This run uses the ASAP7 PDK with modified .lib files. The gates' delay, capacitance and power values were changed, so the results differ from those of the original ASAP7. The other PDK files (.lef, .gds, wire RC) are unchanged.

[config.mk]
export PLATFORM = asap7
export DESIGN_NAME = phy_regfile_wb_arbiter
export DESIGN_NICKNAME = d
export VERILOG_FILES = /design/src/rtl/phy_regfile_wb_arbiter_pkg.sv /design/src/rtl/phy_regfile_wb_arbiter_rr_multi_picker.sv /design/src/rtl/phy_regfile_wb_arbiter.sv
export SDC_FILE = /design/constraint.sdc
export NUM_CORES = 1
export LEC_CHECK = 0
export BC_NLDM_LIB_FILES = /design/modified/asap7sc7p5t_AO_RVT_FF_nldm_211120.lib /design/modified/asap7sc7p5t_INVBUF_RVT_FF_nldm_220122.lib /design/modified/asap7sc7p5t_OA_RVT_FF_nldm_211120.lib /design/modified/asap7sc7p5t_SIMPLE_RVT_FF_nldm_211120.lib /design/modified/asap7sc7p5t_SEQ_RVT_FF_nldm_220123.lib
export BUFFER_PORTS_ARGS = -buffer_cell BUFx2_ASAP7_75t_R
export CAP_MARGIN = 20
export CORE_ASPECT_RATIO = 0.6
export CORE_MARGIN = 1.5
export CORE_UTILIZATION = 48
export CORNER = BC
export CTS_BUF_LIST = BUFx16f_ASAP7_75t_R
export DETAILED_ROUTE_END_ITERATION = 10
export PLACE_DENSITY = 0.85
export SKIP_LAST_GASP = 1
export SLEW_MARGIN = 40
export SYNTH_ARGS = -nofsm -noshare
export SYNTH_HDL_FRONTEND = slang
export SYNTH_HIERARCHICAL = 1
export SYNTH_MINIMUM_KEEP_SIZE = 0
export SYNTH_SLANG_ARGS = --single-unit
[constraint.sdc]
# times in ps, capacitances in fF
create_clock -name clk -period 310 [get_ports clk]
set_clock_uncertainty 20 [all_clocks]
set_input_delay 15.5 -clock clk [delete_from_list [all_inputs] [get_ports clk]]
set_output_delay 15.5 -clock clk [all_outputs]
set_load 2 [all_outputs]
[src/rtl/phy_regfile_wb_arbiter_pkg.sv]
// Shared configuration and types for the register-file write-back arbiter.
// Execution units can reuse wb_req_t to bundle a result with its destination.
package phy_regfile_wb_arbiter_pkg;

    localparam int DEF_REQ_NUM          = 4;
    localparam int DEF_WB_WIDTH         = 2;
    localparam int DEF_PHY_REG_ID_WIDTH = 7;
    localparam int DEF_REG_DATA_WIDTH   = 32;

    typedef struct packed {
        logic [DEF_PHY_REG_ID_WIDTH-1:0] id;
        logic [DEF_REG_DATA_WIDTH-1:0]   data;
    } wb_req_t;

    // Successor of idx in a ring of n entries.
    function automatic int wrap_next(input int idx, input int n);
        int nxt;
        nxt = idx + 32'sd1;
        if (nxt >= n) begin
            nxt = 32'sd0;
        end else begin
            nxt = nxt;
        end
        return nxt;
    endfunction

endpackage

[src/rtl/phy_regfile_wb_arbiter_rr_multi_picker.sv]
// Combinational round-robin picker granting up to WB_WIDTH requests per cycle,
// scanning from ptr upward with wrap; k-th grant in scan order maps to port k.
module rr_multi_picker #(
    parameter int REQ_NUM  = 4,
    parameter int WB_WIDTH = 2,
    localparam int IDX_W   = $clog2(REQ_NUM)
) (
    input  logic [REQ_NUM-1:0]               req,
    input  logic [IDX_W-1:0]                 ptr,
    output logic [REQ_NUM-1:0]               grant,
    output logic [WB_WIDTH-1:0][REQ_NUM-1:0] port_sel,
    output logic [IDX_W-1:0]                 last_idx,
    output logic                             any_grant
);

    logic [IDX_W:0]   sum_s;
    logic [IDX_W-1:0] idx_s;
    int               cnt_s;

    // Walk the ring once, handing out ports in scan order until they run out.
    always_comb begin
        grant    = '0;
        port_sel = '0;
        last_idx = '0;
        sum_s    = '0;
        idx_s    = '0;
        cnt_s    = 32'sd0;
        for (int j = 0; j < REQ_NUM; j++) begin
            sum_s = {1'b0, ptr} + (IDX_W+1)'(j);
            if (sum_s >= (IDX_W+1)'(REQ_NUM)) begin
                sum_s = sum_s - (IDX_W+1)'(REQ_NUM);
            end else begin
                sum_s = sum_s;
            end
            idx_s = sum_s[IDX_W-1:0];
            if (req[idx_s] && (cnt_s < WB_WIDTH)) begin
                grant[idx_s] = 1'b1;
                for (int k = 0; k < WB_WIDTH; k++) begin
                    if (cnt_s == k) begin
                        port_sel[k][idx_s] = 1'b1;
                    end else begin
                        port_sel[k][idx_s] = port_sel[k][idx_s];
                    end
                end
                last_idx = idx_s;
                cnt_s    = cnt_s + 32'sd1;
            end else begin
                cnt_s = cnt_s;
            end
        end
        any_grant = |grant;
    end

endmodule

[src/rtl/phy_regfile_wb_arbiter.sv]
// Shares the register-file write-back ports among execution-unit results with
// a round-robin multi-grant arbiter; granted results are registered onto the ports.
module phy_regfile_wb_arbiter
    import phy_regfile_wb_arbiter_pkg::*;
#(
    parameter int REQ_NUM          = DEF_REQ_NUM,
    parameter int WB_WIDTH         = DEF_WB_WIDTH,
    parameter int PHY_REG_ID_WIDTH = DEF_PHY_REG_ID_WIDTH,
    parameter int REG_DATA_WIDTH   = DEF_REG_DATA_WIDTH
) (
    input  logic                                     clk,
    input  logic                                     rst,
    input  logic [REQ_NUM-1:0]                       req_valid,
    input  logic [REQ_NUM-1:0][PHY_REG_ID_WIDTH-1:0] req_id,
    input  logic [REQ_NUM-1:0][REG_DATA_WIDTH-1:0]   req_data,
    output logic [REQ_NUM-1:0]                       req_ready,
    input  logic                                     flush,
    output logic [WB_WIDTH-1:0][PHY_REG_ID_WIDTH-1:0] wb_phyf_id,
    output logic [WB_WIDTH-1:0][REG_DATA_WIDTH-1:0]   wb_phyf_data,
    output logic [WB_WIDTH-1:0]                       wb_phyf_we,
    output logic                                      arb_busy
);

    localparam int IDX_W = $clog2(REQ_NUM);

    logic [REQ_NUM-1:0]                        grant_s;
    logic [WB_WIDTH-1:0][REQ_NUM-1:0]          port_sel_s;
    logic [IDX_W-1:0]                          last_idx_s;
    logic                                      any_grant_s;
    logic [REQ_NUM-1:0]                        ready_s;
    logic [WB_WIDTH-1:0]                       port_we_s;
    logic [WB_WIDTH-1:0][PHY_REG_ID_WIDTH-1:0] port_id_s;
    logic [WB_WIDTH-1:0][REG_DATA_WIDTH-1:0]   port_data_s;
    logic [IDX_W-1:0]                          ptr_nxt_s;
    logic                                      busy_s;

    logic [IDX_W-1:0]                          rr_ptr_r;
    logic [WB_WIDTH-1:0]                       we_r;
    logic [WB_WIDTH-1:0][PHY_REG_ID_WIDTH-1:0] id_r;
    logic [WB_WIDTH-1:0][REG_DATA_WIDTH-1:0]   data_r;
    logic                                      busy_r;

    rr_multi_picker #(
        .REQ_NUM  (REQ_NUM),
        .WB_WIDTH (WB_WIDTH)
    ) u_picker (
        .req       (req_valid),
        .ptr       (rr_ptr_r),
        .grant     (grant_s),
        .port_sel  (port_sel_s),
        .last_idx  (last_idx_s),
        .any_grant (any_grant_s)
    );

    // Grants are withheld during reset and flush so no transfer can be lost.
    always_comb begin
        ready_s = '0;
        if (rst || flush) begin
            ready_s = '0;
        end else begin
            ready_s = grant_s & req_valid;
        end
    end

    // AND-OR mux of the selected requester onto each write port.
    always_comb begin
        port_we_s   = '0;
        port_id_s   = '0;
        port_data_s = '0;
        for (int k = 0; k < WB_WIDTH; k++) begin
            port_we_s[k] = |(port_sel_s[k] & ready_s);
            for (int i = 0; i < REQ_NUM; i++) begin
                port_id_s[k]   = port_id_s[k]   | (req_id[i]   & {PHY_REG_ID_WIDTH{port_sel_s[k][i]}});
                port_data_s[k] = port_data_s[k] | (req_data[i] & {REG_DATA_WIDTH{port_sel_s[k][i]}});
            end
        end
    end

    // Pointer advances past the last winner; idle or flushed cycles leave it.
    always_comb begin
        ptr_nxt_s = rr_ptr_r;
        if (any_grant_s && (|ready_s)) begin
            ptr_nxt_s = IDX_W'(wrap_next(int'(last_idx_s), REQ_NUM));
        end else begin
            ptr_nxt_s = rr_ptr_r;
        end
        busy_s = (|(req_valid & ~ready_s)) && !flush;
    end

    // Pointer and write-port registers; idle ports keep their last id/data.
    always_ff @(posedge clk) begin
        if (rst) begin
            rr_ptr_r <= '0;
            we_r     <= '0;
            id_r     <= '0;
            data_r   <= '0;
            busy_r   <= 1'b0;
        end else begin
            rr_ptr_r <= ptr_nxt_s;
            we_r     <= port_we_s;
            busy_r   <= busy_s;
            for (int k = 0; k < WB_WIDTH; k++) begin
                if (port_we_s[k]) begin
                    id_r[k]   <= port_id_s[k];
                    data_r[k] <= port_data_s[k];
                end else begin
                    id_r[k]   <= id_r[k];
                    data_r[k] <= data_r[k];
                end
            end
        end
    end

    assign req_ready    = ready_s;
    assign wb_phyf_we   = we_r;
    assign wb_phyf_id   = id_r;
    assign wb_phyf_data = data_r;
    assign arb_busy     = busy_r;

endmodule

[asap7_excerpts/config.mk]
# From asap7/config.mk (excerpt)
# The design's config.mk overrides what is set with ?=.
export DONT_USE_CELLS          = *x1p*_ASAP7* *xp*_ASAP7*
export DONT_USE_CELLS          += SDF* ICG*
export IO_PLACER_H             ?= M4
export IO_PLACER_V             ?= M5
export MIN_ROUTING_LAYER       ?= M2
export MIN_CLK_ROUTING_LAYER   ?= M4
export MAX_ROUTING_LAYER       ?= M7
[asap7_excerpts/tech.lef]
# From asap7/lef/asap7_tech_1x_201209.lef (excerpt)
LAYER M1
  TYPE ROUTING ;
  DIRECTION VERTICAL ;
  PITCH 0.036 ;
  WIDTH 0.018 ;
END M1
LAYER M2
  TYPE ROUTING ;
  DIRECTION HORIZONTAL ;
  WIDTH 0.018 ;
  PITCH 0.045 0.036 ;
END M2
LAYER M3
  TYPE ROUTING ;
  DIRECTION VERTICAL ;
  PITCH 0.036 ;
  WIDTH 0.018 ;
END M3
LAYER M4
  TYPE ROUTING ;
  DIRECTION HORIZONTAL ;
  PITCH 0.048 ;
  WIDTH 0.024 ;
END M4
LAYER M5
  TYPE ROUTING ;
  DIRECTION VERTICAL ;
  PITCH 0.048 ;
  WIDTH 0.024 ;
END M5
LAYER M6
  TYPE ROUTING ;
  DIRECTION HORIZONTAL ;
  PITCH 0.064 ;
  WIDTH 0.032 ;
END M6
LAYER M7
  TYPE ROUTING ;
  DIRECTION VERTICAL ;
  PITCH 0.064 ;
  WIDTH 0.032 ;
  TYPE ROUTING ;
  DIRECTION VERTICAL ;
END M7
# From asap7/lef/asap7sc7p5t_28_R_1x_220121a.lef (excerpt)
SITE asap7sc7p5t
  CLASS CORE ;
  SIZE 0.054 BY 0.270 ;
END asap7sc7p5t
[asap7_excerpts/setRC.tcl]
# From asap7/setRC.tcl (excerpt)
# kohm/um and fF/um, for estimates until the routed wires are extracted.
set_layer_rc -layer M2 -resistance 4.62311E-02 -capacitance 1.84542E-01
set_layer_rc -layer M3 -resistance 3.63251E-02 -capacitance 1.53955E-01
set_layer_rc -layer M4 -resistance 2.03083E-02 -capacitance 1.89434E-01
set_layer_rc -layer M5 -resistance 1.93005E-02 -capacitance 1.71593E-01
set_layer_rc -layer M6 -resistance 1.18619E-02 -capacitance 1.76146E-01
set_layer_rc -layer M7 -resistance 1.25311E-02 -capacitance 1.47030E-01
set_wire_rc -signal -resistance 3.23151E-02 -capacitance 1.73323E-01
set_wire_rc -clock -resistance 5.13971E-02 -capacitance 1.44549E-01
[asap7_excerpts/modified/cells.lib]
/* Modified .lib (not the original ASAP7 values) */
/* Excerpt of the modified library that the flow read. Cells: for some kinds of gate, the type with
   the most total area after synthesis of the first run. Some cells of the worst setup path after
   layout of the first run are included. Delay tables are given for some arcs of that path, cut to
   the rows and columns near its slews and loads. Of an arc's conditions, only those that set its
   delay on the path are kept. The other tables are samples, cut to their first index points. All
   files have the units and conditions of the first. Everything else is left out. */
/* /design/modified/asap7sc7p5t_AO_RVT_FF_nldm_211120.lib (modified) */
library (asap7sc7p5t_AO_RVT_FF_nldm_211120) {
  delay_model : table_lookup;
  capacitive_load_unit (1,ff);
  leakage_power_unit : "1pW";
  time_unit : "1ps";
  voltage_unit : "1V";
  input_threshold_pct_fall : 50;
  input_threshold_pct_rise : 50;
  nom_voltage : 0.77;
  output_threshold_pct_fall : 50;
  output_threshold_pct_rise : 50;
  slew_lower_threshold_pct_fall : 10;
  slew_lower_threshold_pct_rise : 10;
  slew_upper_threshold_pct_fall : 90;
  slew_upper_threshold_pct_rise : 90;
  lu_table_template (delay_template_7x7_x1) {
    variable_1 : input_net_transition;
    variable_2 : total_output_net_capacitance;
  }
  power_lut_template (power_template_7x7_x1) {
    variable_1 : input_transition_time;
    variable_2 : total_output_net_capacitance;
  }
  cell (AO221x1_ASAP7_75t_R) {
    area : 0.1458;
    leakage_power () {
      value : 79.9631;
    }
    pin (Y) {
      direction : output;
      function : "(A1 * A2) + (B1 * B2) + (C)";
      internal_power () {
        related_pin : "C";
        when : "(!A1 * !A2 * !B1 * !B2)";
        rise_power (power_template_7x7_x1) {
          index_1 ("5, 10");
          index_2 ("0.72, 1.44");
          values ( \
            "0.128828, 0.133988", \
            "0.125049, 0.129968" \
          );
        }
      }
    }
    pin (A1) {
      direction : input;
      capacitance : 0.56635;
      rise_capacitance : 0.55823;
      fall_capacitance : 0.56635;
    }
    pin (A2) {
      direction : input;
      capacitance : 0.529429;
      rise_capacitance : 0.526357;
      fall_capacitance : 0.529429;
    }
    pin (B1) {
      direction : input;
      capacitance : 0.61607;
      rise_capacitance : 0.616055;
      fall_capacitance : 0.61607;
    }
    pin (B2) {
      direction : input;
      capacitance : 0.580593;
      rise_capacitance : 0.580593;
      fall_capacitance : 0.575112;
    }
    pin (C) {
      direction : input;
      capacitance : 0.577165;
      rise_capacitance : 0.568823;
      fall_capacitance : 0.577165;
    }
  }
  cell (AO22x1_ASAP7_75t_R) {
    area : 0.13122;
    pin (Y) {
      direction : output;
      function : "(A1 * A2) + (B1 * B2)";
      timing () {
        related_pin : "B1";
        timing_sense : positive_unate;
        timing_type : combinational;
        when : "(!A1 * A2 * B2)";
        cell_fall (delay_template_7x7_x1) {
          index_1 ("20, 40, 80");
          index_2 ("0.72, 1.44");
          values ( \
            "24.4847, 27.0361", \
            "30.1551, 32.7907", \
            "38.1, 40.8355" \
          );
        }
      }
    }
    pin (A1) {
      direction : input;
      capacitance : 0.448331;
      rise_capacitance : 0.448331;
      fall_capacitance : 0.448078;
    }
    pin (A2) {
      direction : input;
      capacitance : 0.48718;
      rise_capacitance : 0.481199;
      fall_capacitance : 0.48718;
    }
    pin (B1) {
      direction : input;
      capacitance : 0.474645;
      rise_capacitance : 0.474645;
      fall_capacitance : 0.469038;
    }
    pin (B2) {
      direction : input;
      capacitance : 0.503419;
      rise_capacitance : 0.503419;
      fall_capacitance : 0.502796;
    }
  }
}
/* /design/modified/asap7sc7p5t_INVBUF_RVT_FF_nldm_220122.lib (modified) */
library (asap7sc7p5t_INVBUF_RVT_FF_nldm_211120) {
  lu_table_template (delay_template_7x7_x1) {
    variable_1 : input_net_transition;
    variable_2 : total_output_net_capacitance;
  }
  cell (BUFx2_ASAP7_75t_R) {
    area : 0.0729;
    leakage_power () {
      value : 61.7548;
    }
    pin (Y) {
      direction : output;
      function : "A";
      timing () {
        related_pin : "A";
        timing_sense : positive_unate;
        timing_type : combinational;
        cell_fall (delay_template_7x7_x1) {
          index_1 ("5, 10, 20, 40");
          index_2 ("1.44, 2.88");
          values ( \
            "19.155, 22.3159", \
            "21.4972, 24.6605", \
            "25.9668, 29.1425", \
            "32.7657, 36.1265" \
          );
        }
      }
    }
    pin (A) {
      direction : input;
      capacitance : 0.703991;
      rise_capacitance : 0.703991;
      fall_capacitance : 0.703581;
    }
  }
  cell (BUFx3_ASAP7_75t_R) {
    area : 0.08748;
    pin (Y) {
      direction : output;
      function : "A";
      timing () {
        related_pin : "A";
        timing_sense : positive_unate;
        timing_type : combinational;
        cell_fall (delay_template_7x7_x1) {
          index_1 ("20, 40");
          index_2 ("5.76, 11.52, 23.04, 46.08");
          values ( \
            "30.3103, 37.192, 50.1801, 75.7571", \
            "37.2209, 44.2381, 57.2878, 82.8782" \
          );
        }
      }
    }
    pin (A) {
      direction : input;
      capacitance : 0.846086;
      rise_capacitance : 0.845907;
      fall_capacitance : 0.846086;
    }
  }
  cell (INVx1_ASAP7_75t_R) {
    area : 0.04374;
    leakage_power () {
      value : 30.0069;
    }
    pin (Y) {
      direction : output;
      function : "!A";
      timing () {
        related_pin : "A";
        timing_sense : negative_unate;
        timing_type : combinational;
        cell_rise (delay_template_7x7_x1) {
          index_1 ("5, 10, 20");
          index_2 ("0.72, 1.44, 2.88");
          values ( \
            "4.94214, 6.82132, 10.5011", \
            "6.34855, 8.42151, 12.0847", \
            "8.33889, 11.0924, 15.4313" \
          );
        }
        cell_fall (delay_template_7x7_x1) {
          index_1 ("10, 20, 40");
          index_2 ("11.52, 23.04");
          values ( \
            "30.0055, 55.5037", \
            "33.058, 58.5944", \
            "39.2706, 64.7729" \
          );
        }
      }
    }
    pin (A) {
      direction : input;
      capacitance : 0.608507;
      rise_capacitance : 0.608473;
      fall_capacitance : 0.608507;
    }
  }
}
/* /design/modified/asap7sc7p5t_OA_RVT_FF_nldm_211120.lib (modified) */
library (asap7sc7p5t_OA_RVT_FF_nldm_211120) {
  lu_table_template (delay_template_7x7_x1) {
    variable_1 : input_net_transition;
    variable_2 : total_output_net_capacitance;
  }
  cell (OA21x2_ASAP7_75t_R) {
    area : 0.10206;
    leakage_power () {
      value : 88.7947;
    }
    pin (Y) {
      direction : output;
      function : "(A1 * B) + (A2 * B)";
      timing () {
        related_pin : "A1";
        timing_sense : positive_unate;
        timing_type : combinational;
        cell_fall (delay_template_7x7_x1) {
          index_1 ("40, 80");
          index_2 ("1.44, 2.88");
          values ( \
            "31.3248, 34.6949", \
            "38.294, 41.8456" \
          );
        }
      }
    }
    pin (A1) {
      direction : input;
      capacitance : 0.803864;
      rise_capacitance : 0.793156;
      fall_capacitance : 0.803864;
    }
    pin (A2) {
      direction : input;
      capacitance : 0.843037;
      rise_capacitance : 0.843037;
      fall_capacitance : 0.842947;
    }
    pin (B) {
      direction : input;
      capacitance : 0.827217;
      rise_capacitance : 0.827217;
      fall_capacitance : 0.818028;
    }
  }
}
/* /design/modified/asap7sc7p5t_SIMPLE_RVT_FF_nldm_211120.lib (modified) */
library (asap7sc7p5t_SIMPLE_RVT_FF_nldm_250407) {
  lu_table_template (delay_template_7x7) {
    variable_1 : input_net_transition;
    variable_2 : total_output_net_capacitance;
  }
  power_lut_template (power_template_7x7) {
    variable_1 : input_transition_time;
    variable_2 : total_output_net_capacitance;
  }
  cell (AND5x1_ASAP7_75t_R) {
    area : 0.11664;
    cell_leakage_power : 65.4309;
    leakage_power () {
      value : 65.4309;
    }
    pin (Y) {
      direction : output;
      function : "(A * B * C * D * E)";
      timing () {
        related_pin : "A";
        timing_sense : positive_unate;
        timing_type : combinational;
        cell_rise (delay_template_7x7) {
          index_1 ("5, 10, 20");
          index_2 ("5.76, 11.52, 23.04");
          values ( \
            "32.8858, 46.4289, 72.3324", \
            "33.8648, 47.3982, 73.3139", \
            "36.0073, 49.5539, 75.4621" \
          );
        }
      }
      internal_power () {
        related_pin : "E";
        rise_power (power_template_7x7) {
          index_1 ("5, 10");
          index_2 ("5.76, 11.52, 23.04");
          values ( \
            "0.250199, 0.251362, 0.245176", \
            "0.24621, 0.246634, 0.242153" \
          );
        }
      }
    }
    pin (A) {
      direction : input;
      capacitance : 0.582754;
      rise_capacitance : 0.580831;
      fall_capacitance : 0.582754;
    }
    pin (B) {
      direction : input;
      capacitance : 0.53667;
      rise_capacitance : 0.53667;
      fall_capacitance : 0.526235;
    }
    pin (C) {
      direction : input;
      capacitance : 0.535215;
      rise_capacitance : 0.535215;
      fall_capacitance : 0.52385;
    }
    pin (D) {
      direction : input;
      capacitance : 0.534883;
      rise_capacitance : 0.534883;
      fall_capacitance : 0.522895;
    }
    pin (E) {
      direction : input;
      capacitance : 0.577217;
      rise_capacitance : 0.577217;
      fall_capacitance : 0.564334;
    }
  }
  cell (MAJx2_ASAP7_75t_R) {
    area : 0.13122;
    cell_leakage_power : 75.4583;
    leakage_power () {
      value : 75.4583;
    }
    pin (Y) {
      direction : output;
      function : "(A * B) + (A * C) + (B * C)";
      timing () {
        related_pin : "A";
        timing_sense : positive_unate;
        timing_type : combinational;
        cell_rise (delay_template_7x7) {
          index_1 ("5, 10");
          index_2 ("1.44, 2.88");
          values ( \
            "20.4299, 23.5907", \
            "22.2055, 25.3614" \
          );
        }
      }
    }
    pin (A) {
      direction : input;
      capacitance : 0.646887;
      rise_capacitance : 0.646887;
      fall_capacitance : 0.646587;
    }
    pin (B) {
      direction : input;
      capacitance : 1.22569;
      rise_capacitance : 1.21486;
      fall_capacitance : 1.22569;
    }
    pin (C) {
      direction : input;
      capacitance : 1.05552;
      rise_capacitance : 1.05302;
      fall_capacitance : 1.05552;
    }
  }
  cell (NAND2x1_ASAP7_75t_R) {
    area : 0.08748;
    cell_leakage_power : 46.7346;
    leakage_power () {
      value : 46.7346;
    }
    pin (Y) {
      direction : output;
      function : "(!A) + (!B)";
      timing () {
        related_pin : "A";
        timing_sense : negative_unate;
        timing_type : combinational;
        cell_rise (delay_template_7x7) {
          index_1 ("5, 10, 20");
          index_2 ("0.72, 1.44");
          values ( \
            "7.91004, 9.95234", \
            "9.58186, 11.6364", \
            "12.5402, 14.9847" \
          );
        }
      }
    }
    pin (A) {
      direction : input;
      capacitance : 1.18688;
      rise_capacitance : 1.18688;
      fall_capacitance : 1.14984;
    }
    pin (B) {
      direction : input;
      capacitance : 1.1886;
      rise_capacitance : 1.18683;
      fall_capacitance : 1.1886;
    }
  }
  cell (NOR2x1_ASAP7_75t_R) {
    area : 0.08748;
    cell_leakage_power : 32.111;
    leakage_power () {
      value : 32.111;
    }
    pin (Y) {
      direction : output;
      function : "(!A * !B)";
      timing () {
        related_pin : "A";
        timing_sense : negative_unate;
        timing_type : combinational;
        cell_rise (delay_template_7x7) {
          index_1 ("5, 10, 20");
          index_2 ("0.72, 1.44");
          values ( \
            "7.13901, 9.12662", \
            "8.42133, 10.4724", \
            "10.0734, 12.5188" \
          );
        }
      }
    }
    pin (A) {
      direction : input;
      capacitance : 1.18749;
      rise_capacitance : 1.1475;
      fall_capacitance : 1.18749;
    }
    pin (B) {
      direction : input;
      capacitance : 1.20357;
      rise_capacitance : 1.20357;
      fall_capacitance : 1.20143;
    }
  }
  cell (OR3x1_ASAP7_75t_R) {
    area : 0.08748;
    cell_leakage_power : 53.1489;
    leakage_power () {
      value : 53.1489;
    }
    pin (Y) {
      direction : output;
      function : "(A) + (B) + (C)";
      timing () {
        related_pin : "A";
        timing_sense : positive_unate;
        timing_type : combinational;
        cell_rise (delay_template_7x7) {
          index_1 ("5, 10");
          index_2 ("0.72, 1.44, 2.88");
          values ( \
            "9.28654, 11.2215, 14.8482", \
            "10.5947, 12.5321, 16.1658" \
          );
        }
      }
    }
    pin (A) {
      direction : input;
      capacitance : 0.764823;
      rise_capacitance : 0.764823;
      fall_capacitance : 0.763386;
    }
    pin (B) {
      direction : input;
      capacitance : 0.717429;
      rise_capacitance : 0.703708;
      fall_capacitance : 0.717429;
    }
    pin (C) {
      direction : input;
      capacitance : 0.756134;
      rise_capacitance : 0.740801;
      fall_capacitance : 0.756134;
    }
  }
  cell (XNOR2x2_ASAP7_75t_R) {
    area : 0.16038;
    cell_leakage_power : 142.016;
    leakage_power () {
      value : 142.016;
    }
    pin (Y) {
      direction : output;
      function : "(A * B) + (!A * !B)";
      timing () {
        related_pin : "A";
        timing_sense : non_unate;
        timing_type : combinational;
        cell_rise (delay_template_7x7) {
          index_1 ("5, 10, 20");
          index_2 ("1.44, 2.88");
          values ( \
            "19.0765, 21.1625", \
            "20.1394, 22.2304", \
            "21.9999, 24.0882" \
          );
        }
      }
    }
    pin (A) {
      direction : input;
      capacitance : 1.40691;
      rise_capacitance : 1.39858;
      fall_capacitance : 1.40691;
    }
    pin (B) {
      direction : input;
      capacitance : 1.31864;
      rise_capacitance : 1.31864;
      fall_capacitance : 1.19368;
    }
  }
}
/* /design/modified/asap7sc7p5t_SEQ_RVT_FF_nldm_220123.lib (modified) */
library (asap7sc7p5t_SEQ_RVT_FF_nldm_220123) {
  lu_table_template (delay_template_7x7) {
    variable_1 : input_net_transition;
    variable_2 : total_output_net_capacitance;
  }
  power_lut_template (passive_power_template_7x1) {
    variable_1 : input_transition_time;
  }
  cell (DFFHQNx1_ASAP7_75t_R) {
    area : 0.2916;
    leakage_power () {
      value : 129.6;
    }
    pin (QN) {
      direction : output;
      function : "IQN";
      timing () {
        related_pin : "CLK";
        timing_sense : non_unate;
        timing_type : rising_edge;
        cell_fall (delay_template_7x7) {
          index_1 ("10, 20");
          index_2 ("1.44, 2.88");
          values ( \
            "30.9732, 35.7689", \
            "33.2275, 38.0181" \
          );
        }
      }
    }
    pin (CLK) {
      direction : input;
      capacitance : 0.652512;
      rise_capacitance : 0.646811;
      fall_capacitance : 0.652512;
      internal_power () {
        when : "(!D * !QN)";
        fall_power (passive_power_template_7x1) {
          index_1 ("5, 10");
          values ( \
            "0.46716, 0.463389" \
          );
        }
      }
    }
    pin (D) {
      direction : input;
      capacitance : 0.776687;
      rise_capacitance : 0.776687;
      fall_capacitance : 0.77407;
    }
    ff (IQN,IQNN) {
      clocked_on : "CLK";
      next_state : "!D";
    }
  }
}
(results with the modified .lib)
# Word level (Yosys, flattened, before mapping)
# Cells that the tools add are included.
word_totals:
  ff_bits: 83
  in_bits: 163
  elab_cells: 161
op_classes:
  n_addsub: 10
  order_cmp: 16
  n_eq_ne: 3
  mux: 63
  n_bitwise: 43
  n_reduce_logical: 19
ops:
  columns: ["op", "count"]
  rows:
  - ["32-bit bitwise AND", 8]
  - ["32-bit OR", 6]
  - ["32-bit logical NOT", 3]
  - ["32-bit by 2-bit == test with 1-bit output (second input constant)", 2]
  - ["32-bit by 3-bit < comparator with 1-bit output (second input constant)", 2]
  - ["32-bit two-way mux", 2]
  - ["7-bit bitwise AND", 8]
  - ["4-bit two-way mux", 11]
  - ["7-bit OR", 6]
  - ["4-bit OR", 9]
  - ["32-bit by 2-bit adder with 32-bit output (second input constant)", 1]
  - ["8-bit two-way mux", 4]
  - ["4-bit bitwise mux", 6]
  - ["1-bit binary-select mux with 2-bit select", 11]
  - ["4-bit bitwise AND", 5]
  - ["4-bit OR reduction", 5]
  - ["2-bit two-way mux", 9]
  - ["1-bit two-way mux", 16]
  - ["3-bit greater-or-equal comparator (second input constant)", 4]
  - ["2-bit by 3-bit < comparator with 1-bit output (second input constant)", 4]
  - ["1-bit logical AND", 9]
  - ["1-bit demux with 2-bit select", 4]
  - ["2-bit by 1-bit greater-or-equal comparator with 1-bit output (second input constant)", 4]
  - ["2-bit by 1-bit subtractor with 2-bit output (second input constant)", 4]
  - ["9 further kinds", 11]

# Logic depth before layout (Yosys ltp)
# Gate-level depths: netlist of the first run.
logic_depth:
  ltp_word: 27
  depth_mapped: 12
  mapped_depth_nobuf: 10

# Hierarchy
# The synthesis of the first run kept the hierarchy.
by_module_without_submodules:
  columns: ["mod", "instances", "cells_each", "area_per_inst_um2"]
  rows:
  - ["phy_regfile_wb_arbiter", 1, 689, 83.952]
  - ["rr_multi_picker", 1, 88, 8.733]

# Least setup slack after synthesis of the first run
# OpenSTA, ideal clock, no wires.
synth_timing:
  kind: "register to register"
  startpoint: "register rr_ptr_r[1]"
  endpoint: "register data_r, in the netlist wb_phyf_data[34]"
  t_arrival_ps: 287.7
  setup_slack_ps: -10.5
  stages_incl_launch_ff: 12
  period_less_slack_ps: 320.5
  path_cell_list: "DFFHQNx1 > INVx1 > BUFx4f > BUFx4f > OR3x1 > OA211x2 > NAND2x1 > OR3x1 > BUFx4f > BUFx6f > AND5x1 > AO21x1"
synth_via:
  elab_cells_between_ends: 97
synth_lines:
  columns: ["element", "line", "source"]
  rows:
  - ["start: declaration", "phy_regfile_wb_arbiter.sv:37", "logic [IDX_W-1:0] rr_ptr_r;"]
  - ["start signal: assignment", "phy_regfile_wb_arbiter.sv:99", "rr_ptr_r <= ptr_nxt_s;"]
  - ["2-bit by 3-bit greater-or-equal comparator with 1-bit output or 2-bit by 1-bit subtractor with 2-bit output (tied branches)", "phy_regfile_wb_arbiter_rr_multi_picker.sv:30, phy_regfile_wb_arbiter_rr_multi_picker.sv:31", null]
  - ["2-bit two-way mux", "phy_regfile_wb_arbiter_rr_multi_picker.sv:30", "if (sum_s >= (IDX_W+1)'(REQ_NUM)) begin"]
  - ["1-bit binary-select mux with 2-bit select", "phy_regfile_wb_arbiter_rr_multi_picker.sv:36", "if (req[idx_s] && (cnt_s < WB_WIDTH)) begin"]
  - ["1-bit two-way mux (implied by the code)", "phy_regfile_wb_arbiter_rr_multi_picker.sv:36", null]
  - ["1-bit two-way mux", "phy_regfile_wb_arbiter_rr_multi_picker.sv:36", null]
  - ["1-bit by 2-bit < comparator with 1-bit output", "phy_regfile_wb_arbiter_rr_multi_picker.sv:36", null]
  - ["1-bit logical AND", "phy_regfile_wb_arbiter_rr_multi_picker.sv:36", null]
  - ["32-bit two-way mux", "phy_regfile_wb_arbiter_rr_multi_picker.sv:36", null]
  - ["(+3 left out)", null, null]
  - ["32-bit by 3-bit < comparator with 1-bit output", "phy_regfile_wb_arbiter_rr_multi_picker.sv:36", null]
  - ["1-bit logical AND", "phy_regfile_wb_arbiter_rr_multi_picker.sv:36", null]
  - ["4-bit two-way mux *", "phy_regfile_wb_arbiter_rr_multi_picker.sv:36", null]
  - ["net grant_s[2]", "phy_regfile_wb_arbiter.sv:26", "logic [REQ_NUM-1:0] grant_s;"]
  - ["4-bit bitwise AND *", "phy_regfile_wb_arbiter.sv:61", "ready_s = grant_s & req_valid;"]
  - ["4-bit two-way mux *", "phy_regfile_wb_arbiter.sv:58", "if (rst || flush) begin"]
  - ["4-bit bitwise AND *", "phy_regfile_wb_arbiter.sv:71", "port_we_s[k] = |(port_sel_s[k] & ready_s);"]
  - ["4-bit OR reduction *", "phy_regfile_wb_arbiter.sv:71", null]
  - ["end signal: indexed assignment", "phy_regfile_wb_arbiter.sv:105", "data_r[k] <= port_data_s[k];"]
  - ["end signal: indexed assignment", "phy_regfile_wb_arbiter.sv:108", "data_r[k] <= data_r[k];"]
  - ["end: declaration", "phy_regfile_wb_arbiter.sv:40", "logic [WB_WIDTH-1:0][REG_DATA_WIDTH-1:0] data_r;"]
# Mark *: on every way through the listed nets, which the timed path passes. The rest lies on a longest branch. The select of a mux whose other input is x is not followed.
# A chain may end at the register's enable or synchronous reset.

# Cells and area after synthesis of the first run, for the excerpt's cell types
synth_cells_by_type:
  columns: ["lib_cell", "count", "area_um2"]
  rows:
  - ["DFFHQNx1", 83, 24.203]
  - ["AO221x1", 79, 11.518]
  - ["AO22x1", 79, 10.366]
  - ["AND5x1", 78, 9.098]
  - ["NOR2x1", 87, 7.611]
  - ["BUFx2", 64, 4.666]
  - ["INVx1", 97, 4.243]
  - ["OA21x2", 19, 1.939]
  - ["NAND2x1", 14, 1.225]
  - ["OR3x1", 13, 1.137]
  - ["MAJx2", 4, 0.525]
  - ["BUFx3", 5, 0.437]
  - ["XNOR2x2", 2, 0.321]
  - ["other types (17)", 153, 15.396]
  - ["total", 777, 92.685]

# Slew, load and delay along the final worst setup path of the first run
# Extracted parasitics: loads include the wires, and delays are computed at the effective capacitance, not at the whole load.
layout_launch:
  kind: "register to register"
  launch_clk_at_ps: 58.8
layout_path_arcs:
  columns: ["lib_cell", "pins", "edges", "wire_delay_in_ps", "input_slew_ps", "fanout", "load_cap_fF", "arc_delay_ps"]
  rows:
  - ["DFFHQNx1", "CLK to QN", "rise to fall", 0.0, 14.4, 2, 1.89, 33.3]
  - ["INVx1", "A to Y", "fall to rise", 0.2, 16.8, 2, 2.49, 13.2]
  - ["INVx1", "A to Y", "rise to fall", 0.1, 18.1, 12, 11.57, 30.6]
  - ["OA21x2", "A1 to Y", "fall to fall", 3.2, 62.2, 1, 1.07, 34.3]
  - ["OA21x2", "A2 to Y", "fall to fall", 0.1, 11.3, 5, 4.94, 31.3]
  - ["BUFx3", "A to Y", "fall to fall", 1.0, 24.4, 16, 13.82, 39.1]
  - ["AO22x1", "B1 to Y", "fall to fall", 5.2, 43.4, 1, 0.95, 31.6]
  - ["AO221x1", "C to Y", "fall to fall", 0.1, 10.9, 1, 1.27, 26.4]
  - ["BUFx2", "A to Y", "fall to fall", 0.2, 13.2, 1, 1.29, 22.5]
  - ["AO21x1", "A2 to Y", "fall to fall", 0.3, 9.7, 1, 0.82, 16.5]
layout_capture:
  t_arrival_ps: 348.0
  required_time_ps: 346.7
  setup_slack_ps: -1.4

(results with the modified .lib)
==> results of run 1 <==
## cell usage in the layout, fill, tap and decap left out, types with 6 or more instances in the layout
| master | synthesis | final |
|---|---|---|
| NAND2x1 | 14 | 11 |
| BUFx2 | 64 | 535 |
| OA21x2 | 19 | 19 |
| BUFx16f | 0 | 11 |
| AND5x1 | 78 | 78 |
| OA211x2 | 6 | 6 |
| AND4x1 | 8 | 8 |
| BUFx3 | 5 | 25 |
| OR3x1 | 13 | 13 |
| INVx1 | 97 | 98 |
| DFFHQNx1 | 83 | 83 |
| NOR2x1 | 87 | 87 |
| BUFx6f | 14 | 23 |
| AO221x1 | 79 | 79 |
| AO21x1 | 86 | 86 |
| AO22x1 | 79 | 79 |
## cell type report
| class | count | area share |
|---|---|---|
| well taps | 78 | 0.01676 |
| inverters | 99 | 0.03223 |
| clock inverters | 5 | 0.002256 |
| flip-flops and latches | 83 | 0.1783 |
| repair buffers | 585 | 0.3299 |
| clock buffers | 11 | 0.02600 |
| multi-input cells | 504 | 0.4145 |
## stage by stage
step           setup TNS, ps  power, mW  setup WS (ps)
2_1_floorplan              0     0.5631          1.133
3_3_place_gp               0     0.6656          5.521
3_5_place_dp               0     0.6677          3.017
4_1_cts                    0      1.186          8.687
5_1_grt               -30.97      1.246         -4.404
6_report              -1.655      1.223         -1.352
## worst max-delay path, cell delays in order, from the launching register on
cell      delay [ps]
DFFHQNx1          33
INVx1             13
INVx1             31
OA21x2            34
OA21x2            31
BUFx3             39
AO22x1            32
AO221x1           26
BUFx2             23
AO21x1            16
## worst paths after layout
kind,end,cells past startpoint,slack (ps),start
setup / recovery,wb_phyf_data[8],9,-1,rr_ptr_r[1]
hold / removal,wb_phyf_data[49],4,0.7,req_data[113]
setup reg to reg,wb_phyf_data[8],9,-1,rr_ptr_r[1]
hold reg to reg,rr_ptr_r[0],1,18,rr_ptr_r[0]
## power by group through the flow
stage / combinational [mW] / sequential [mW] / clock [mW]
after CTS: 0.438 / 0.292 / 0.456
after global routing: 0.486 / 0.293 / 0.467
after detailed placement: 0.367 / 0.301 / 0
final: 0.474 / 0.292 / 0.457
after floorplan: 0.264 / 0.299 / 0
after global placement: 0.365 / 0.301 / 0
## sequential cells by signal, indices dropped and copies added, names as in the netlist
name and cells:
arb_busy 1, rr_ptr_r 2, wb_phyf_data 64, wb_phyf_id 14, wb_phyf_we 2
## routing by layer
metal / up-vias / track usage
M7: - / 0
M4: 311 / 0.07641
M6: 0 / 0
M2: 5586 / 0.3065
M1: 3966 / -
M5: 2 / 0.05036
M3: 1472 / 0.2664
## repair_timing
action	4_1_cts	5_1_grt
endpoints found under the setup margin	2	29
hold buffers	216	73
gates cloned	0	0
gates resized for setup	2	3
endpoints found under the hold margin	81	55
## cells by family (layout without fill, tap and decap cells)
family,after synthesis,after routing,synth area share
and+or+nand+nor,216,216,0.2306
buffers and inverters,190,700,0.1342
DFF,83,83,0.2611
adders and majority gates,4,4,0.005663
AOI/OAI and AO/OA,281,281,0.3631
xor gates and xnor gates,3,3,0.005348
==> impl_metrics.py, run 1 <==
metrics = {
    "clock_tree": {
        "clkTransAtPathRegs_ps": 14,
        "cts_buffers": 9,
        "clock_path_buffers": 2,
        "clk-insertion-delay-late_ps": 59,
        "htreeDepth": 3,
        "post-cts-setup-buffer-count": 0,
        "cts_root_buffer": "BUFx16f",
        "cts_tree": "done",
        "cts.sinks": 83,
    },
    "finish": {
        "fin_cells": 1365,
        "num-nets-final": 1445,
        "multi_input_area_um2": 56.25,
        "final_area_um2": 135.7,
        "diodes": 0,
        "syn_to_final_growth_pct": 46.42,
        "drive_gt1_frac": 0.4996,
        "fin_util": 0.7210,
        "layout.area.seq_um2": 24.20,
        "n_fill_cell": 858,
    },
    "floorplan": {
        "die_h_um": 13.76,
        "start_util": 0.4924,
        "num_rows": 39,
        "core_um2": 188.2,
        "die_width_um": 20.94,
        "dieArea_um2": 288.2,
        "boundaryPins": 248,
    },
    "yosys": {
        "yosysSeqAreaShare": 0.2611,
        "ys_async_sr_fraction": 0,
        "synth_area_um2": 92.69,
        "synth_warnings": 33,
        "synthFlopType": "DFFHQNx1",
        "synth_area_per_cell_um2": 0.1193,
        "synth_largest_area_cell": "DFFHQNx1",
        "synthesis.instances": 777,
        "netlist.area_leader.share": 0.2611,
        "synthTopCellsByArea": "DFFHQNx1 26%, AO221x1 12%, AO22x1 11%",
        "syn-num-nets": 940,
        "ys_types": 30,
        "yosysMostFrequentCell": "INVx1",
        "synth_common_cells": "97 x INVx1, 87 x NOR2x1, 86 x AO21x1",
        "ys_ff_latch": 83,
    },
    "placement": {
        "place.port_buffers": 247,
        "dp_hpwl_mm": 2.326,
        "placed_area_um2": 110.8,
        "gp_congestion": 0.6361,
        "dp_cells": 1062,
    },
    "sta": {
        "tightest_slew_ps": 151.2,
        "max_freq_ghz": 3.212,
        "hold_viol": 0,
        "hold_slack_ps": 0.7082,
        "final_max_slew_viol_count": 0,
        "setup_ws_ps": -1.352,
        "period_minus_slack_ps": 311.4,
        "rsz0062_at_grt": "yes",
        "setup_viol": 2,
        "fin_crit_sh": 1.004,
        "max-slew-margin-rel": 0.5277,
    },
    "global_route": {
        "track_usage": 0.1423,
        "grt_overflow": 0,
        "grt_pass1_vias": 9823,
        "grt_pass1_wl_mm": 5.294,
        "grt_max_degree": 40,
    },
    "power": {
        "internal-power_mw": 0.7505,
        "seq_power_share": 0.239,
        "p_sw_frac": 0.3863,
        "power.density_nw_per_um2": 9013,
        "peakVddDrop_v": 0.004799,
        "clockPowerShare": 0.374,
        "p_leak_nw": 69.34,
        "switching_power_mw": 0.4725,
        "p_comb_frac": 0.387,
    },
    "route": {
        "ant_nets": 0,
        "via_per_inst": 8.305,
        "drtIter0Drc": 512,
        "wl_m4_um": 717,
        "drc": 0,
        "wl_m2_mm": 1.124,
        "wirelength_mm": 3.743,
        "m3WireLength_mm": 1.660,
        "route.detailed.wl_per_inst_um": 2.742,
        "vias": 11340,
        "drt_first_pass_iters": 5,
    },
    "worst_setup_path": {
        "critPathKind": "reg -> reg",
        "critPathCaptureType": "flip-flop",
        "required_ps": 347,
        "crit_fanout": 16,
        "arrival_ps": 348,
        "critPathLaunchType": "flip-flop",
    },
    "status": {
        "violations": "negative setup slack",
        "status": "complete, but fails checks",
    },
    "run": {
        "maxCapViolations": 0,
    },
    "hold_path": {
        "holdCritPathClass": "in -> reg",
    },
}
Power figures use the tool's default switching activity.
==> inputs of run 2 (changes only) <==
REMOVE_ABC_BUFFERS = 1   (was not set)
(results with the modified .lib)
==> impl_metrics.py, run 2 (synthesis gave the netlist of run 1 again) <==
metrics = {
    "worst_setup_path": {
        "timing.rr.end": "wb_phyf_data[47]",
        "rr_worst_depth": 10,
        "rrSetupSlack_ps": -3,
        "path_buf_inv": 4,
        "required_ps": 345,
        "critPathCaptureType": "flip-flop",
        "slowest_delay_ps": 35,
        "critPathKind": "reg -> reg",
        "crit_fanout": 18,
        "arrival_ps": 348,
        "path_delay_family": "compound AO/OA/AOI/OAI gates",
        "r2r_start": "rr_ptr_r[1]",
        "worst_path_max_delay_cell": "DFFHQNx1",
        "path_cells": "INVx2, BUFx6f, BUFx6f, OA21x2, OA21x2, OA21x2, BUFx6f, AO22x1, AO221x1, AO21x1",
        "critPathLaunchType": "flip-flop",
    },
    "floorplan": {
        "die_h_um": 13.76,
        "dieArea_um2": 288.2,
        "num_rows": 39,
        "die_width_um": 20.94,
        "core_um2": 188.2,
        "boundaryPins": 248,
        "start_util": 0.4924,
    },
    "power": {
        "switching_power_mw": 0.4773,
        "peakVddDrop_v": 0.004829,
        "p_sw_frac": 0.4000,
        "p_leak_nw": 71.05,
        "seq_power_share": 0.244,
        "power.density_nw_per_um2": 8686,
        "internal-power_mw": 0.7158,
        "clockPowerShare": 0.353,
        "p_comb_frac": 0.403,
    },
    "sta": {
        "final_max_slew_viol_count": 0,
        "setup_ws_ps": -2.631,
        "max_freq_ghz": 3.199,
        "fin_setup_tns_ps": -2.771,
        "tightest_slew_ps": 184.1,
        "rsz0062_at_grt": "yes",
        "fin_crit_sh": 1.008,
        "max-slew-margin-rel": 0.4246,
        "period_minus_slack_ps": 312.6,
        "hold_viol": 0,
        "setup_viol": 2,
    },
    "route": {
        "wirelength_mm": 3.766,
        "wl_m4_um": 784,
        "route.detailed.wl_per_inst_um": 2.737,
        "via_per_inst": 8.206,
        "vias": 11290,
        "drtIter0Drc": 400,
        "drt_first_pass_iters": 5,
        "wl_m2_mm": 1.120,
        "drc": 0,
        "ant_nets": 0,
        "m3WireLength_mm": 1.666,
    },
    "hold_path": {
        "min_from": "req_data[66]",
        "holdCritPathClass": "in -> reg",
        "hold_depth": 4,
        "holdPathEnd": "wb_phyf_data[34]",
    },
    "finish": {
        "layout_commonest_cell": "BUFx2",
        "syn_to_final_growth_pct": 48.21,
        "diodes": 0,
        "final_cell_mix": "529 x BUFx2, 95 x INVx1, 87 x NOR2x1",
        "fin_cells": 1376,
        "largest_reg_flops": 64,
        "drive_gt1_frac": 0.5069,
        "num-nets-final": 1458,
        "fin_util": 0.7299,
        "n_fill_cell": 819,
    },
    "status": {
        "violations": "negative setup slack",
        "status": "complete, but fails checks",
    },
    "run": {
        "maxCapViolations": 0,
    },
    "clock_tree": {
        "htreeDepth": 3,
        "cts_tree": "done",
        "cts_buffers": 9,
        "cts.sinks": 83,
        "clkTransAtPathRegs_ps": 15,
        "cts_root_buffer": "BUFx16f",
        "clk-insertion-delay-late_ps": 58,
        "clock_path_buffers": 2,
    },
    "placement": {
        "dp_hpwl_mm": 2.322,
        "gp_congestion": 0.5935,
        "dp_cells": 1066,
        "place.port_buffers": 247,
    },
    "global_route": {
        "grt_overflow": 0,
        "grt_pass1_vias": 9648,
        "grt_pass1_wl_mm": 5.214,
        "track_usage": 0.1394,
        "grt_max_degree": 47,
    },
}
[run 2: cell types whose count changed in the layout (fill, tap and decap cells not counted), moves of 2 or more]
cell and change:
INVx5 +3, BUFx16f -2, BUFx3 +9, INVx1 -3, BUFx2 -6, BUFx6f +9
[run 2: per-layer routing]
metal	track usage	vias up	part of all wire
M1	-	3991	-
M6	0	2	0.00053
M7	0.0007869	-	0.00053
M5	0.04098	8	0.050
M2	0.3103	5543	0.30
M4	0.07844	256	0.21
M3	0.2564	1492	0.44
[run 2: worst max-delay path by stage]
| stage | slack, ps | depth (start not counted) | end | startpoint |
|---|---|---|---|---|
| after CTS | -3 | 9 | req_ready[2] | rr_ptr_r[0] |
| final | -3 | 10 | wb_phyf_data[47] | rr_ptr_r[1] |
| after floorplan | -93 | 8 | wb_phyf_data[32] | rr_ptr_r[1] |
| after global placement | 7 | 10 | wb_phyf_id[4] | req_valid[0] |
| after detailed placement | 6 | 9 | wb_phyf_data[47] | req_valid[2] |
| after global routing | -5 | 10 | wb_phyf_id[10] | rr_ptr_r[1] |
[run 2: power by group through the flow]
stage,combinational (mW),clock [mW],sequential [mW]
floorplan,0.229,0,0.299
global placement,0.369,0,0.300
detailed placement,0.371,0,0.300
CTS,0.444,0.420,0.292
global route,0.494,0.432,0.292
finish,0.481,0.421,0.292
[run 2: repair_timing]
action,CTS,global route
setup buffers,6,3
endpoints found under the hold margin,79,58
pin swaps,1,2
resized for setup,6,20
hold buffers,218,66
gates cloned,1,5
setup endpoints to repair,4,56
[run 2: final cells by class]
cell class | count | area, um^2 | share of cell area
flip-flops and latches | 83 | 24.20 | 0.1762
inverters | 99 | 4.418 | 0.03216
clock inverters | 5 | 0.6998 | 0.005094
well taps | 78 | 2.274 | 0.01656
multi-input cells | 504 | 56.26 | 0.4096
repair buffers | 597 | 46.58 | 0.3391
repair inverters | 1 | 0.04374 | 0.0003184
clock buffers | 9 | 2.887 | 0.02101
[run 2: through the flow]
step	area, um^2	hold slack [ps]	setup WS (ps)	power [mW]
6_report	137.4	2.174	-2.631	1.193
5_1_grt	137.4	-0.01872	-4.922	1.218
4_1_cts	131.5	-21.42	-2.558	1.156
3_5_place_dp	111.3	16.86	5.765	0.6712
3_3_place_gp	111.3	17.16	6.573	0.6689
2_1_floorplan	84.61	-6.950	-93.41	0.5276
[run 2: tightest hold or removal path: cells and delay by family]
family / cells / cell delay, ps
compound gates: 2 / 38
buf+inv: 2 / 35
==> inputs of run 3 (changes only) <==
CTS_BUF_LIST = not set   (was BUFx16f_ASAP7_75t_R)
SKIP_LAST_GASP = not set   (was 1)
(results with the modified .lib)
==> impl_metrics.py, run 3 (synthesis gave the netlist of run 1 again) <==
metrics = {
    "route": {
        "wl_m4_um": 891,
        "drtIter0Drc": 358,
        "vias": 12420,
        "m3WireLength_mm": 1.966,
        "top_layer_used": "M7",
        "wirelength_mm": 4.278,
        "drt_first_pass_iters": 5,
        "route.detailed.wl_per_inst_um": 2.818,
        "drc": 0,
        "wl_m2_mm": 1.141,
        "ant_nets": 0,
        "via_per_inst": 8.179,
    },
    "finish": {
        "diodes": 0,
        "layout_commonest_cell": "BUFx2",
        "final_cell_mix": "662 x BUFx2, 96 x INVx1, 87 x NOR2x1",
        "num-nets-final": 1600,
        "drive_gt1_frac": 0.5583,
        "fin_cells": 1518,
        "largest_reg_flops": 64,
        "syn_to_final_growth_pct": 57.95,
        "fin_util": 0.7778,
    },
    "clock_tree": {
        "cts_root_buffer": "BUFx4",
        "cts.sinks": 83,
        "htreeDepth": 3,
        "cts_buffers": 9,
        "clk-insertion-delay-late_ps": 76,
        "cts_tree": "done",
        "clkTransAtPathRegs_ps": 33,
        "clock_path_buffers": 2,
    },
    "power": {
        "p_leak_nw": 74.76,
        "p_comb_frac": 0.497,
        "clockPowerShare": 0.227,
        "internal-power_mw": 0.5914,
        "peakVddDrop_v": 0.002835,
        "power.density_nw_per_um2": 7206,
        "p_sw_frac": 0.4394,
        "switching_power_mw": 0.4636,
        "seq_power_share": 0.276,
    },
    "sta": {
        "period_minus_slack_ps": 317.7,
        "fin_crit_sh": 1.025,
        "setup_viol": 26,
        "hold_viol": 0,
        "max-slew-margin-rel": 0.4304,
        "final_max_slew_viol_count": 0,
        "fin_setup_tns_ps": -124.8,
        "max_freq_ghz": 3.147,
        "setup_ws_ps": -7.747,
        "rsz0062_at_grt": "yes",
        "tightest_slew_ps": 182.3,
    },
    "worst_setup_path": {
        "r2r_start": "rr_ptr_r[1]",
        "required_ps": 362,
        "arrival_ps": 370,
        "critPathCaptureType": "flip-flop",
        "critPathLaunchType": "flip-flop",
        "timing.rr.end": "wb_phyf_data[47]",
        "critPathKind": "reg -> reg",
        "rr_worst_depth": 10,
        "rrSetupSlack_ps": -8,
        "crit_fanout": 19,
    },
    "floorplan": {
        "dieArea_um2": 288.2,
        "num_rows": 39,
        "die_width_um": 20.94,
        "die_h_um": 13.76,
        "boundaryPins": 248,
        "start_util": 0.4924,
        "core_um2": 188.2,
    },
    "global_route": {
        "grt_overflow": 0,
        "grt_pass1_wl_mm": 5.282,
        "track_usage": 0.1418,
        "grt_pass1_vias": 9710,
        "grt_max_degree": 47,
    },
    "placement": {
        "dp_hpwl_mm": 2.322,
        "place.port_buffers": 247,
        "dp_cells": 1066,
        "pre_cts_ws_ps": 5.765,
        "gp_congestion": 0.5935,
    },
    "run": {
        "maxCapViolations": 0,
    },
    "hold_path": {
        "hold_depth": 5,
        "holdCritPathClass": "in -> reg",
        "holdPathEnd": "wb_phyf_data[6]",
        "min_from": "req_data[6]",
    },
    "status": {
        "status": "complete, but fails checks",
        "violations": "negative setup slack",
    },
}
-- run 3: repair_timing --
action | CTS | global route
gates resized for setup | 13 | 30
pin swaps | 5 | 5
endpoints found under the setup margin | 4 | 62
cloned | 1 | 7
endpoints found under the hold margin | 81 | 75
setup buffers | 11 | 6
hold buffers | 220 | 197
-- run 3: worst max-delay path by stage --
| stage | startpoint | end | cells past startpoint | slack (ps) |
|---|---|---|---|---|
| final | rr_ptr_r[1] | wb_phyf_data[47] | 10 | -8 |
| after global routing | rr_ptr_r[1] | wb_phyf_data[39] | 10 | -12 |
| after CTS | rr_ptr_r[1] | req_ready[0] | 8 | -5 |
| after detailed placement | req_valid[2] | wb_phyf_data[47] | 9 | 6 |
| after global placement | req_valid[0] | wb_phyf_id[4] | 10 | 7 |
| after floorplan | rr_ptr_r[1] | wb_phyf_data[32] | 8 | -93 |
-- run 3: critical path, cell delays in order, from the launching register on --
cell and delay [ps]:
DFFHQNx1 38, INVx2 8, BUFx6f 24, BUFx6f 25, OA21x2 26, OA21x2 24
OA21x2 33, AND4x1 14, OR4x2 37, BUFx6f 33, AO21x1 24
-- run 3: area by class of cell --
type,count,area (um^2)
sequential,83,24.20
tap,78,2.274
inverter,99,4.418
multi-input combinational,505,56.59
fill,756,41.82
clock buffer,9,0.9185
timing repair inverter,1,0.04374
timing repair buffer,738,57.26
clock inverter,5,0.6998
-- run 3: power by group through the flow --
stage / combinational (mW) / clock (mW) / sequential (mW)
6_report: 0.525 / 0.239 / 0.291
5_1_grt: 0.536 / 0.246 / 0.292
4_1_cts: 0.438 / 0.237 / 0.290
3_5_place_dp: 0.371 / 0 / 0.300
3_3_place_gp: 0.369 / 0 / 0.300
2_1_floorplan: 0.229 / 0 / 0.299
-- run 3: metrics by stage --
step	hold slack, ps	power (mW)	cell area (um^2)
finish	1.643	1.055	146.4
detailed placement	16.86	0.6712	111.3
floorplan	-6.950	0.5276	84.61
global route	-0.4510	1.073	146.4
CTS	-39.07	0.9653	130.2
global placement	17.16	0.6689	111.3
-- run 3: per-layer routing --
layer | global-route usage | up-vias
M7 | 0.0001967 | -
M6 | 0.0002132 | 4
M5 | 0.03637 | 20
M4 | 0.08209 | 358
M3 | 0.2664 | 1754
M2 | 0.3117 | 6002
M1 | - | 4277
